`config.mk`:
```
export PLATFORM = ihp-sg13g2
export DESIGN_NAME = dma_priority_arbiter
export DESIGN_NICKNAME = d
export VERILOG_FILES = /design/src/rtl/dma_pkg.sv /design/src/rtl/dma_prio_encoder.sv /design/src/rtl/dma_priority_arbiter.sv
export SDC_FILE = /design/constraint.sdc
export NUM_CORES = 1
export LEC_CHECK = 0
export BUFFER_PORTS_ARGS = -buffer_cell sg13g2_buf_2
export CORE_MARGIN = 20
export CORE_UTILIZATION = 30
export DETAILED_ROUTE_END_ITERATION = 6
export PLACE_DENSITY_LB_ADDON = 0.15
export SLEW_MARGIN = 10
export SYNTH_ARGS = -nofsm -noshare
export SYNTH_HDL_FRONTEND = slang
export SYNTH_HIERARCHICAL = 1
export SYNTH_SLANG_ARGS = --single-unit
```
`constraint.sdc`:
```
create_clock -name CLK -period 1.6 [get_ports CLK]
set_input_delay 0.16 -clock CLK [delete_from_list [all_inputs] [get_ports CLK]]
set_output_delay 0.16 -clock CLK [all_outputs]
set_load 0.02 [all_outputs]
```
`src/rtl/dma_pkg.sv`:
```
// Shared definitions for the DMA request arbiter: channel sizing, command-register
// bit positions, arbiter state encoding and a one-hot helper.
package dma_pkg;

  localparam int unsigned NCH = 4;
  localparam int unsigned CHW = 2;

  localparam int unsigned CMD_DISABLE   = 2;
  localparam int unsigned CMD_ROTATE    = 4;
  localparam int unsigned CMD_DREQ_LOW  = 6;
  localparam int unsigned CMD_DACK_HIGH = 7;

  typedef enum logic [1:0] {
    IDLE  = 2'd0,
    ARB   = 2'd1,
    GRANT = 2'd2
  } arb_state_t;

  function automatic logic [NCH-1:0] onehot(input logic [CHW-1:0] ch);
    logic [NCH-1:0] v;
    v     = '0;
    v[ch] = 1'b1;
    return v;
  endfunction

endpackage

```
`src/rtl/dma_prio_encoder.sv`:
```
// Combinational priority pick: scans the effective requests starting at the
// highest-priority channel and wrapping around.
module dma_prio_encoder
  import dma_pkg::*;
(
  input  logic [NCH-1:0] eff,
  input  logic [CHW-1:0] topCh,
  output logic [CHW-1:0] winner,
  output logic           found
);

  logic [CHW-1:0] idx;

  always_comb begin
    winner = '0;
    found  = 1'b0;
    idx    = '0;
    for (int unsigned i = 0; i < NCH; i++) begin
      // CHW-bit add wraps modulo NCH because NCH is a power of two
      idx = topCh + CHW'(i);
      if (!found && eff[idx]) begin
        winner = idx;
        found  = 1'b1;
      end
    end
  end

endmodule

```
`src/rtl/dma_priority_arbiter.sv`:
```
// DREQ conditioning and fixed/rotating arbitration in front of the DMA timing
// control; presents one latched grant and drives DACK for the served channel.
module dma_priority_arbiter
  import dma_pkg::*;
(
  input  logic           CLK,
  input  logic           RESET_N,
  input  logic [NCH-1:0] DREQ,
  input  logic [7:0]     cmd_reg,
  input  logic [NCH-1:0] mask_reg,
  input  logic [NCH-1:0] req_reg,
  input  logic           valid_dack,
  input  logic           svc_done,
  output logic [NCH-1:0] VALID_DREQ,
  output logic [NCH-1:0] DACK,
  output logic [CHW-1:0] grant_ch,
  output logic           busy,
  output logic [NCH-1:0] req_pending
);

  arb_state_t     state;
  logic [NCH-1:0] dreqQ;
  logic [NCH-1:0] eff;
  logic [NCH-1:0] validDreq;
  logic [NCH-1:0] dackAct;
  logic [CHW-1:0] grantCh;
  logic [CHW-1:0] prioPtr;
  logic [CHW-1:0] topCh;
  logic [CHW-1:0] winner;
  logic           found;
  logic           busyQ;

  assign eff = (dreqQ & ~mask_reg) | req_reg;

  // Mux keeps a rotate->fixed switch effective at once, before prioPtr clears
  assign topCh = cmd_reg[CMD_ROTATE] ? prioPtr : '0;

  dma_prio_encoder uEnc (
    .eff    (eff),
    .topCh  (topCh),
    .winner (winner),
    .found  (found)
  );

  always_ff @(posedge CLK) begin
    if (!RESET_N) begin
      dreqQ     <= '0;
      state     <= IDLE;
      validDreq <= '0;
      grantCh   <= '0;
      busyQ     <= 1'b0;
      dackAct   <= '0;
      prioPtr   <= '0;
    end else begin
      dreqQ <= DREQ ^ {NCH{cmd_reg[CMD_DREQ_LOW]}};

      case (state)
        IDLE: begin
          if ((|eff) && !cmd_reg[CMD_DISABLE]) state <= ARB;
        end
        ARB: begin
          if (found) begin
            grantCh   <= winner;
            validDreq <= onehot(winner);
            busyQ     <= 1'b1;
            state     <= GRANT;
          end else begin
            state <= IDLE;
          end
        end
        GRANT: begin
          if (svc_done) begin
            validDreq <= '0;
            busyQ     <= 1'b0;
            state     <= IDLE;
          end
        end
        default: state <= IDLE;
      endcase

      if (state == GRANT && valid_dack && !svc_done) dackAct <= onehot(grantCh);
      else dackAct <= '0;

      if (!cmd_reg[CMD_ROTATE]) prioPtr <= '0;
      else if (state == GRANT && svc_done) prioPtr <= grantCh + CHW'(1);
    end
  end

  assign VALID_DREQ  = validDreq;
  assign grant_ch    = grantCh;
  assign busy        = busyQ;
  assign req_pending = eff;
  assign DACK        = dackAct ^ {NCH{~cmd_reg[CMD_DACK_HIGH]}};

endmodule

```
# Word level (Yosys, flattened, before mapping)
# Cells that the tools add are included.
[op_classes] reduce_logical=22 n_mul=0 magnitude_cmp=8 shift=0 div_mod_pow=0 n_bitwise=6 eq_ne=5 addsub=4 mux=31
[ops] cell="less-than comparator 2 x 3 -> 1 bit (second input constant)" count=6
[ops] cell="two-way mux 2 bit" count=8
[ops] cell="two-way mux 1 bit" count=12
[ops] cell="logical AND 1 bit" count=9
[ops] cell="binary-select mux 1 bit (select 2 bit)" count=4
[ops] cell="two-way mux 4 bit" count=2
[ops] cell="case mux 4 bit (2 select lines)" count=1
[ops] cell="AND reduction 2 bit" count=4
[ops] cell="XOR 4 bit" count=2
[ops] cell="inequality test 2 bit (second input constant)" count=3
[ops] cell="case mux 2 bit (3 select lines)" count=1
[ops] cell="logical NOT 1 bit" count=5
[ops] cell="adder 2 x 1 -> 2 bit (second input constant)" count=2
[ops] cell="adder 2 bit (second input constant)" count=2
[ops] cell="bitwise AND 4 bit" count=1
[ops] cell="demux 1 bit (select 2 bit)" count=2
[ops] cell="greater-or-equal comparator 2 x 1 -> 1 bit (second input constant)" count=2
[ops] cell="inverter 4 bit" count=1
[ops] cell="OR 4 bit" count=1
[ops] cell="OR reduction 4 bit" count=1
[ops] cell="AND reduction 3 bit" count=1
[ops] cell="equality test 2 x 1 -> 1 bit (second input constant)" count=1
[ops] cell="equality test 2 bit (second input constant)" count=1
[ops] cell="logical NOT 2 bit" count=1
[ops] cell="other kinds (3)" count=3
[word_totals] rom_bits=0 mem_count=0 latchBits=0 word_cells=83 input_bits=24 ram_bits=0 regBits=19 out_inout_bits=15

# Depth between registers and ports, before layout
# Gate-level depths: netlist of run 1.
[logic_depth] ltp_word=21 depth_mapped=8

# By module
# The synthesis of run 1 kept the hierarchy.
[by_module_without_submodules] mod="dma_priority_arbiter" n_inst=1 area_per_inst_um2=1685.6 cells_each=94 seq_area_each_um2=930.8
[by_module_without_submodules] mod="dma_prio_encoder" n_inst=1 area_per_inst_um2=136.1 cells_each=14 seq_area_each_um2=0.0

# Worst setup path after synthesis of run 1
# Ideal clock, no wire load.
[synth_path] path_kind="register to register" from="register dreqQ[0]" to="register grantCh[0] (netlist: grant_ch[0])" t_required_ps=1484 setup_slack_ps=452 synth_period_minus_slack_ps=1148 arrival_time_ps=1032 n_path_buf=0 path_stages_with_launch=7 path_cell_list="dfrbpq_1 > nor2b_1 > or2_1 > mux2_1 > a221oi_1 > mux2_2 > and2_1"
[synth_via] elab_cells_between_ends=25
[synth_rtl] item="start: declaration" line_no="dma_priority_arbiter.sv:22" rtl="logic [NCH-1:0] dreqQ;"
[synth_rtl] item="start signal: assignment" line_no="dma_priority_arbiter.sv:55" rtl="dreqQ <= DREQ ^ {NCH{cmd_reg[CMD_DREQ_LOW]}};"
[synth_rtl] item="bitwise AND 4 bit *" line_no="dma_priority_arbiter.sv:33" rtl="assign eff = (dreqQ & ~mask_reg) | req_reg;"
[synth_rtl] item="OR 4 bit *" line_no="dma_priority_arbiter.sv:33"
[synth_rtl] item="net req_pending[0]" line_no="dma_priority_arbiter.sv:18" rtl="output logic [NCH-1:0] req_pending"
[synth_rtl] item="binary-select mux 1 bit (select 2 bit)" line_no="dma_prio_encoder.sv:21" rtl="if (!found && eff[idx]) begin"
[synth_rtl] item="two-way mux 1 bit (implied by the code)" line_no="dma_prio_encoder.sv:21"
[synth_rtl] item="two-way mux 1 bit" line_no="dma_prio_encoder.sv:21"
[synth_rtl] item="logical NOT 1 bit" line_no="dma_prio_encoder.sv:21"
[synth_rtl] item="logical AND 1 bit" line_no="dma_prio_encoder.sv:21"
[synth_rtl] item="two-way mux 1 bit" line_no="dma_prio_encoder.sv:21"
[synth_rtl] item="logical NOT 1 bit" line_no="dma_prio_encoder.sv:21"
[synth_rtl] item="logical AND 1 bit" line_no="dma_prio_encoder.sv:21"
[synth_rtl] item="two-way mux 1 bit" line_no="dma_prio_encoder.sv:21"
[synth_rtl] item="logical NOT 1 bit" line_no="dma_prio_encoder.sv:21"
[synth_rtl] item="logical AND 1 bit" line_no="dma_prio_encoder.sv:21"
[synth_rtl] item="two-way mux 2 bit *" line_no="dma_prio_encoder.sv:21"
[synth_rtl] item="net winner[0]" line_no="dma_priority_arbiter.sv:29" rtl="logic [CHW-1:0] winner;"
[synth_rtl] item="end signal: assignment" line_no="dma_priority_arbiter.sv:63" rtl="grantCh <= winner;"
[synth_rtl] item="end: declaration" line_no="dma_priority_arbiter.sv:26" rtl="logic [CHW-1:0] grantCh;"
# The timed path passes the listed nets; every way through them passes the cells marked *. The select of a mux whose other input is x is not followed.
# A chain may end at the register's enable or synchronous reset.

# Worst setup path in the final report of run 1
[layout_path] from="register dreqQ[0]" to="register validDreq[3] (netlist: VALID_DREQ[3])"
[layout_via] elab_chain_cells=20 elab_cells_between_ends=33
[layout_lines] item="bitwise AND 4 bit *" line_no="dma_priority_arbiter.sv:33"
[layout_lines] item="OR 4 bit *" line_no="dma_priority_arbiter.sv:33"
[layout_lines] item="binary-select mux 1 bit (select 2 bit)" line_no="dma_prio_encoder.sv:21"
[layout_lines] item="two-way mux 1 bit (implied by the code)" line_no="dma_prio_encoder.sv:21"
[layout_lines] item="two-way mux 1 bit" line_no="dma_prio_encoder.sv:21"
[layout_lines] item="logical NOT 1 bit" line_no="dma_prio_encoder.sv:21"
[layout_lines] item="logical AND 1 bit" line_no="dma_prio_encoder.sv:21"
[layout_lines] item="two-way mux 1 bit" line_no="dma_prio_encoder.sv:21"
[layout_lines] item="(+5 left out)"
[layout_lines] item="two-way mux 2 bit *" line_no="dma_prio_encoder.sv:21"
[layout_lines] item="net winner[0]" line_no="dma_priority_arbiter.sv:29"
[layout_lines] item="less-than comparator 2 x 3 -> 1 bit (implied by the code) / greater-or-equal comparator 2 x 1 -> 1 bit (equally long branches)" line_no="dma_pkg.sv:22" rtl="v[ch] = 1'b1;"
[layout_lines] item="logical AND 1 bit (implied by the code)" line_no="dma_pkg.sv:22"
[layout_lines] item="two-way mux 1 bit (implied by the code)" line_no="dma_pkg.sv:22"
[layout_lines] item="demux 1 bit (select 2 bit) *" line_no="dma_pkg.sv:22"
[layout_lines] item="two-way mux 4 bit *" line_no="dma_priority_arbiter.sv:62" rtl="if (found) begin"
[layout_lines] item="case mux 4 bit (2 select lines) *" line_no="dma_priority_arbiter.sv:57" rtl="case (state)"
[layout_lines] item="end signal: assignment" line_no="dma_priority_arbiter.sv:64" rtl="validDreq <= onehot(winner);"
[layout_lines] item="end: declaration" line_no="dma_priority_arbiter.sv:24" rtl="logic [NCH-1:0] validDreq;"
# Marked as above.

==> impl_metrics.ini, run 1 <==
[floorplan]
start_util_pct = 32.6
io_pins = 39
dieArea_um2 = 13900
die_w_um = 118
nWellTaps = 0
die_h_um = 118
rows = 19
coreArea_um2 = 5580

[global_routing]
grt_max_degree = 8
grt_antenna_before_repair = 0
overflow = 0
grt_pass1_wl_um = 5590
grt_usage_pct = 3.74
grt_pass1_vias = 906

[flow_run]
cap_violations = 0

[clock_tree]
h-tree-depth = 2
clk_pin_slew_worst_paths_ps = 40
cts-root-buf = buf_4
ctsHoldBuffers = 0
ctsResizeCount = 0
numCtsBuffers = 5
cts_tree = built
clock-sinks = 19
clockBufferDepth = 2
cts_setup_buffers = 0
clk_latency_ps = 180

[timing]
finalSetupViolCount = 0
post-route-period-util_pct = 84.6
setup_tns_ps = 0
rsz0062_at_grt = no
fmax_mhz = 738
hold_violations = 0
fin_ws_ps = 246
slew_headroom_pct = 84.3
fanout_violations = 0
fin_crit_ps = 1350
holdWs_ps = 152
drv_slew = 0
fin_skew_ps = 4.14
worst_slew_pin_slew_ps = 393

[worst_hold_path]
hold_path_end = dreqQ[3]$_SDFF_PN0_
hold_class = input pin to flop
hold_start = DREQ[3]
min_path_cells = 3

[critical_path]
crit_buf_inv = 0
cp_top_family = compound AO/OA/AOI/OAI gates
r2r_end = VALID_DREQ[3]$_SDFFE_PN0P_
critPathMaxFanout = 6
arrival_ps = 1400
crit_path_top_delay_cell = a221oi_1
max_stage_delay_ps = 360
crit_chain = nor2b_1, or2_1, mux2_1, a221oi_1, nand4_1, o21ai_1
crit_path_start_kind = flop
path_class = flop to flop
reg2reg_slack_ps = 250
worst-path-stages = 6
reg2reg_from = dreqQ[0]$_SDFF_PN0_
r2r.worst_path.cells = 6
crit_required_ps = 1650
end_kind = flop

[place]
pre_cts_slack_ps = 241
hpwl_um = 3040
dp_cells = 161
place_congestion = 0.482
portBuffers = 34
dpl_cell_area_um2 = 2240

[outcome]
status = finished, final reports clean

[final_layout]
postLayoutCoreUtil_pct = 41.6
final_cells = 167
syn2layout_area_growth_pct = 27.4
final_common_cell = buf_2
multi_input_area_um2 = 804
fin_nets = 192
antenna_cells = 0
nFillCells = 370
fin_area_um2 = 2320
regArea_um2 = 931
drive_gt1_share_pct = 24.6
mostFrequentLayoutCells = buf_2 (34), dfrbpq_1 (19), tiehi (19), nor2_1 (9)

[yosys]
ys_types = 26
synth_top_area_share_pct = 51.1
post-synth-top-area-cell = dfrbpq_1
synth_flop_cell = dfrbpq_1
ys_ff_latch = 19
synth_warnings = 4
synth.avg_cell_area_um2 = 16.9
syn_inst = 108
synthTopCellsByArea = dfrbpq_1 (51%), xnor2_1 (6.4%), a21oi_1 (4.0%)
syn_area_um2 = 1820
seq_area_frac_synth_pct = 51.1

[routing]
ant_nets = 0
vias = 834
wl_per_cell_um = 21.8
drc = 0
wl_um = 3650
first_pass_iters = 4
via_per_inst = 4.99
initialDrtViolationCount = 54

[power_and_ir_drop]
p_per_area_nw_per_um2 = 433
ir_worst_vdd_uv = 2680
p_leak_nw = 211
finalPower_mw = 1.00
==> logic make-up (layout without fill, tap and decap cells) <==
| kind of cell | Yosys count | after routing | synth area share, % |
|---|---|---|---|
| muxes | 2 | 2 | 2.09 |
| xor gates and xnor gates | 9 | 9 | 7.17 |
| and+or+nand+nor | 54 | 54 | 27.6 |
| AOI/OAI and AO/OA | 14 | 14 | 7.27 |
| buffers and inverters | 9 | 50 | 4.38 |
| other | 1 | 19 | 0.398 |
| DFF | 19 | 19 | 51.1 |
==> cell type report <==
cell class	instances	area share, %
Clock inverter	1	0.235
Clock buffer	5	3.13
Timing Repair Buffer	38	14.5
Tie cell	19	5.94
Sequential cell	19	40.1
Multi-Input combinational cell	79	34.6
Inverter	6	1.41
==> synth_stat cells, types with 4 or more instances <==
library cell and instances:
dfrbpq_1 19, nor2_1 9, a21oi_1 8, nor2b_1 8
xnor2_1 8, and2_1 6, inv_1 6, nand4_1 6
o21ai_1 5, or2_1 5, nand2_1 4, nor3_1 4
==> sequential cells by signal, indices dropped and copies added, names as in the netlist <==
name,cells
VALID_DREQ,4
busy,1
dackAct,4
dreqQ,4
grant_ch,2
prioPtr,2
state,2
==> layer usage <==
metal	vias up	wire length (µm)	track usage, %
Metal1	480	-	-
Metal2	350	2160	9.76
Metal3	4	1480	5.73
Metal4	0	10	0
Metal5	-	0	0
==> worst max path at each step <==
stage | from | end
after floorplan | dreqQ[0]$_SDFF_PN0_ | grant_ch[0]$_SDFFE_PN0P_
after global placement | mask_reg[0] | VALID_DREQ[1]$_SDFFE_PN0P_
after detailed placement | cmd_reg[4] | VALID_DREQ[3]$_SDFFE_PN0P_
after CTS | dreqQ[0]$_SDFF_PN0_ | VALID_DREQ[3]$_SDFFE_PN0P_
after global routing | dreqQ[0]$_SDFF_PN0_ | VALID_DREQ[3]$_SDFFE_PN0P_
final | dreqQ[0]$_SDFF_PN0_ | VALID_DREQ[3]$_SDFFE_PN0P_
==> worst reg2reg max path: cells and delay by family (launching register included) <==
family | cells | stage delay [ps]
AO/OA/AOI/OAI | 2 | 480
AND/OR/NAND/NOR | 3 | 430
flip-flops | 1 | 170
multiplexers | 1 | 140
==> where the power goes <==
part / internal, mW / switching (mW)
logic: 0.0509 / 0.0620
registers: 0.663 / 0.00613
clock network: 0.117 / 0.105
Note: power is estimated with default switching activity, not from simulation.
==> run 2: changes to the inputs <==
- clock period: 1.6 -> 1.4 ns (I/O delays scaled with it)
==> run 2 against run 1 <==
Total power increased by 14%; wire length fell by 2.7%; global-route usage about the same; clock skew hardly changed; largest power group unchanged; worst hold slack worse by 23 ps; combinational power up 14%; setup slack got worse by 120 ps; sequential share of layout area shrank 0.16 points; largest cell class unchanged; utilization increased by 0.16 points; critical path depth rose by 1; critical endpoint is now VALID_DREQ[0]$_SDFFE_PN0P_; clock-buffer cell count unchanged.
==> impl_metrics.ini, run 2 (same netlist as run 1, synthesis figures left out) <==
[outcome]
status = finished, final reports clean

[timing]
setup_tns_ps = 0
fin_ws_ps = 126
fmax_mhz = 785
fanout_violations = 0
hold_violations = 0
slew_headroom_pct = 89.0
fin_skew_ps = 3.88
post-route-period-util_pct = 91.0
worst_slew_pin_slew_ps = 276
holdWs_ps = 129
rsz0062_at_grt = no
fin_crit_ps = 1270
drv_slew = 0
finalSetupViolCount = 0

[critical_path]
arrival_ps = 1330
critPathMaxFanout = 8
crit_chain = nor2b_1, or2_1, or4_1, nand3b_1, buf_2, or3_2, a21oi_1
end_kind = flop
max_stage_delay_ps = 190
crit_path_top_delay_cell = nand3b_1
cp_top_family = simple AND/OR/NAND/NOR gates
path_class = flop to flop
crit_required_ps = 1460
crit_buf_inv = 1
crit_path_start_kind = flop

[floorplan]
nWellTaps = 0
start_util_pct = 32.6
die_w_um = 118
coreArea_um2 = 5580
dieArea_um2 = 13900
rows = 19
die_h_um = 118
io_pins = 39

[global_routing]
busiest_layer = Metal2
grt_pass1_wl_um = 5540
grt_pass1_vias = 892
grt_max_degree = 9
grt_antenna_before_repair = 0
grt_use_metal3_pct = 5.70
grtUsagemetal4_pct = 0
overflow = 0
grt_usage_pct = 3.71
grtUsagemetal2_pct = 9.66

[final_layout]
drive_gt1_share_pct = 25.0
syn2layout_area_growth_pct = 27.9
fin_nets = 193
antenna_cells = 0
fin_area_um2 = 2330
final_common_cell = buf_2
nFillCells = 372
mostFrequentLayoutCells = buf_2 (35), dfrbpq_1 (19), tiehi (19), nor2_1 (9)
regArea_um2 = 931
multi_input_area_um2 = 804

[worst_hold_path]
hold_class = input pin to flop

[routing]
via_per_inst = 5.02
wl_per_cell_um = 21.1
wl_metal4_um = 6
drc = 0
first_pass_iters = 4
wl_um = 3550
ant_nets = 0
wl_metal3_um = 1450
initialDrtViolationCount = 29
vias = 843
wl_metal2_um = 2100

[power_and_ir_drop]
p_per_area_nw_per_um2 = 493
finalPower_mw = 1.15
p_leak_nw = 208
ir_worst_vdd_uv = 5060

[clock_tree]
numCtsBuffers = 5
cts_setup_buffers = 0
h-tree-depth = 2
ctsResizeCount = 0
clk_latency_ps = 190
ctsHoldBuffers = 0
clock-sinks = 19
clk_pin_slew_worst_paths_ps = 40
clockBufferDepth = 2
cts_tree = built
cts-root-buf = buf_4

[place]
dpl_cell_area_um2 = 2250
place_congestion = 0.482
portBuffers = 34
hpwl_um = 2960
pre_cts_slack_ps = 145

[flow_run]
cap_violations = 0
-- run 2: metal layers --
layer	vias to the layer above	share of wire, %
Metal1	484	-
Metal2	355	59
Metal3	4	41
Metal4	0	0.17
Metal5	-	0
-- run 2: metrics by stage --
step,instances,utilization (%)
after floorplan,126,-
after global placement,162,40.3
after detailed placement,162,40.3
after CTS,168,41.7
after global routing,168,41.7
final,168,41.7
-- run 2: worst reg2reg max path: stages (launching register included) --
cell and delay, ps:
dfrbpq_1 170, nor2b_1 110, or2_1 150, or4_1 130, nand3b_1 190, buf_2 170, or3_2 170, a21oi_1 60
-- run 2: final timing paths --
| check | endpoint | slack [ps] | from | cells after the start |
|---|---|---|---|---|
| worst min register to register | VALID_DREQ[2]$_SDFFE_PN0P_ | 300 | VALID_DREQ[2]$_SDFFE_PN0P_ | 2 |
| worst min-delay path | state[0]$_SDFFE_PN0P_ | 130 | cmd_reg[2] | 4 |
| worst max register to register | VALID_DREQ[0]$_SDFFE_PN0P_ | 130 | dreqQ[0]$_SDFF_PN0_ | 7 |
| worst max-delay path | VALID_DREQ[0]$_SDFFE_PN0P_ | 130 | dreqQ[0]$_SDFF_PN0_ | 7 |
-- run 2: report_power, final --
group,switching [mW],internal [mW],total [mW]
combinational,0.0704,0.0591,0.129
clock,0.120,0.133,0.253
sequential,0.00698,0.758,0.765
total,0.197,0.951,1.15
-- run 2: cell type report --
type                            instances  share of cell area, %
Clock buffer                            5                   3.12
Clock inverter                          1                  0.234
Inverter                                6                   1.40
Multi-Input combinational cell         79                   34.5
Sequential cell                        19                   40.0
Tie cell                               19                   5.92
Timing Repair Buffer                   39                   14.9
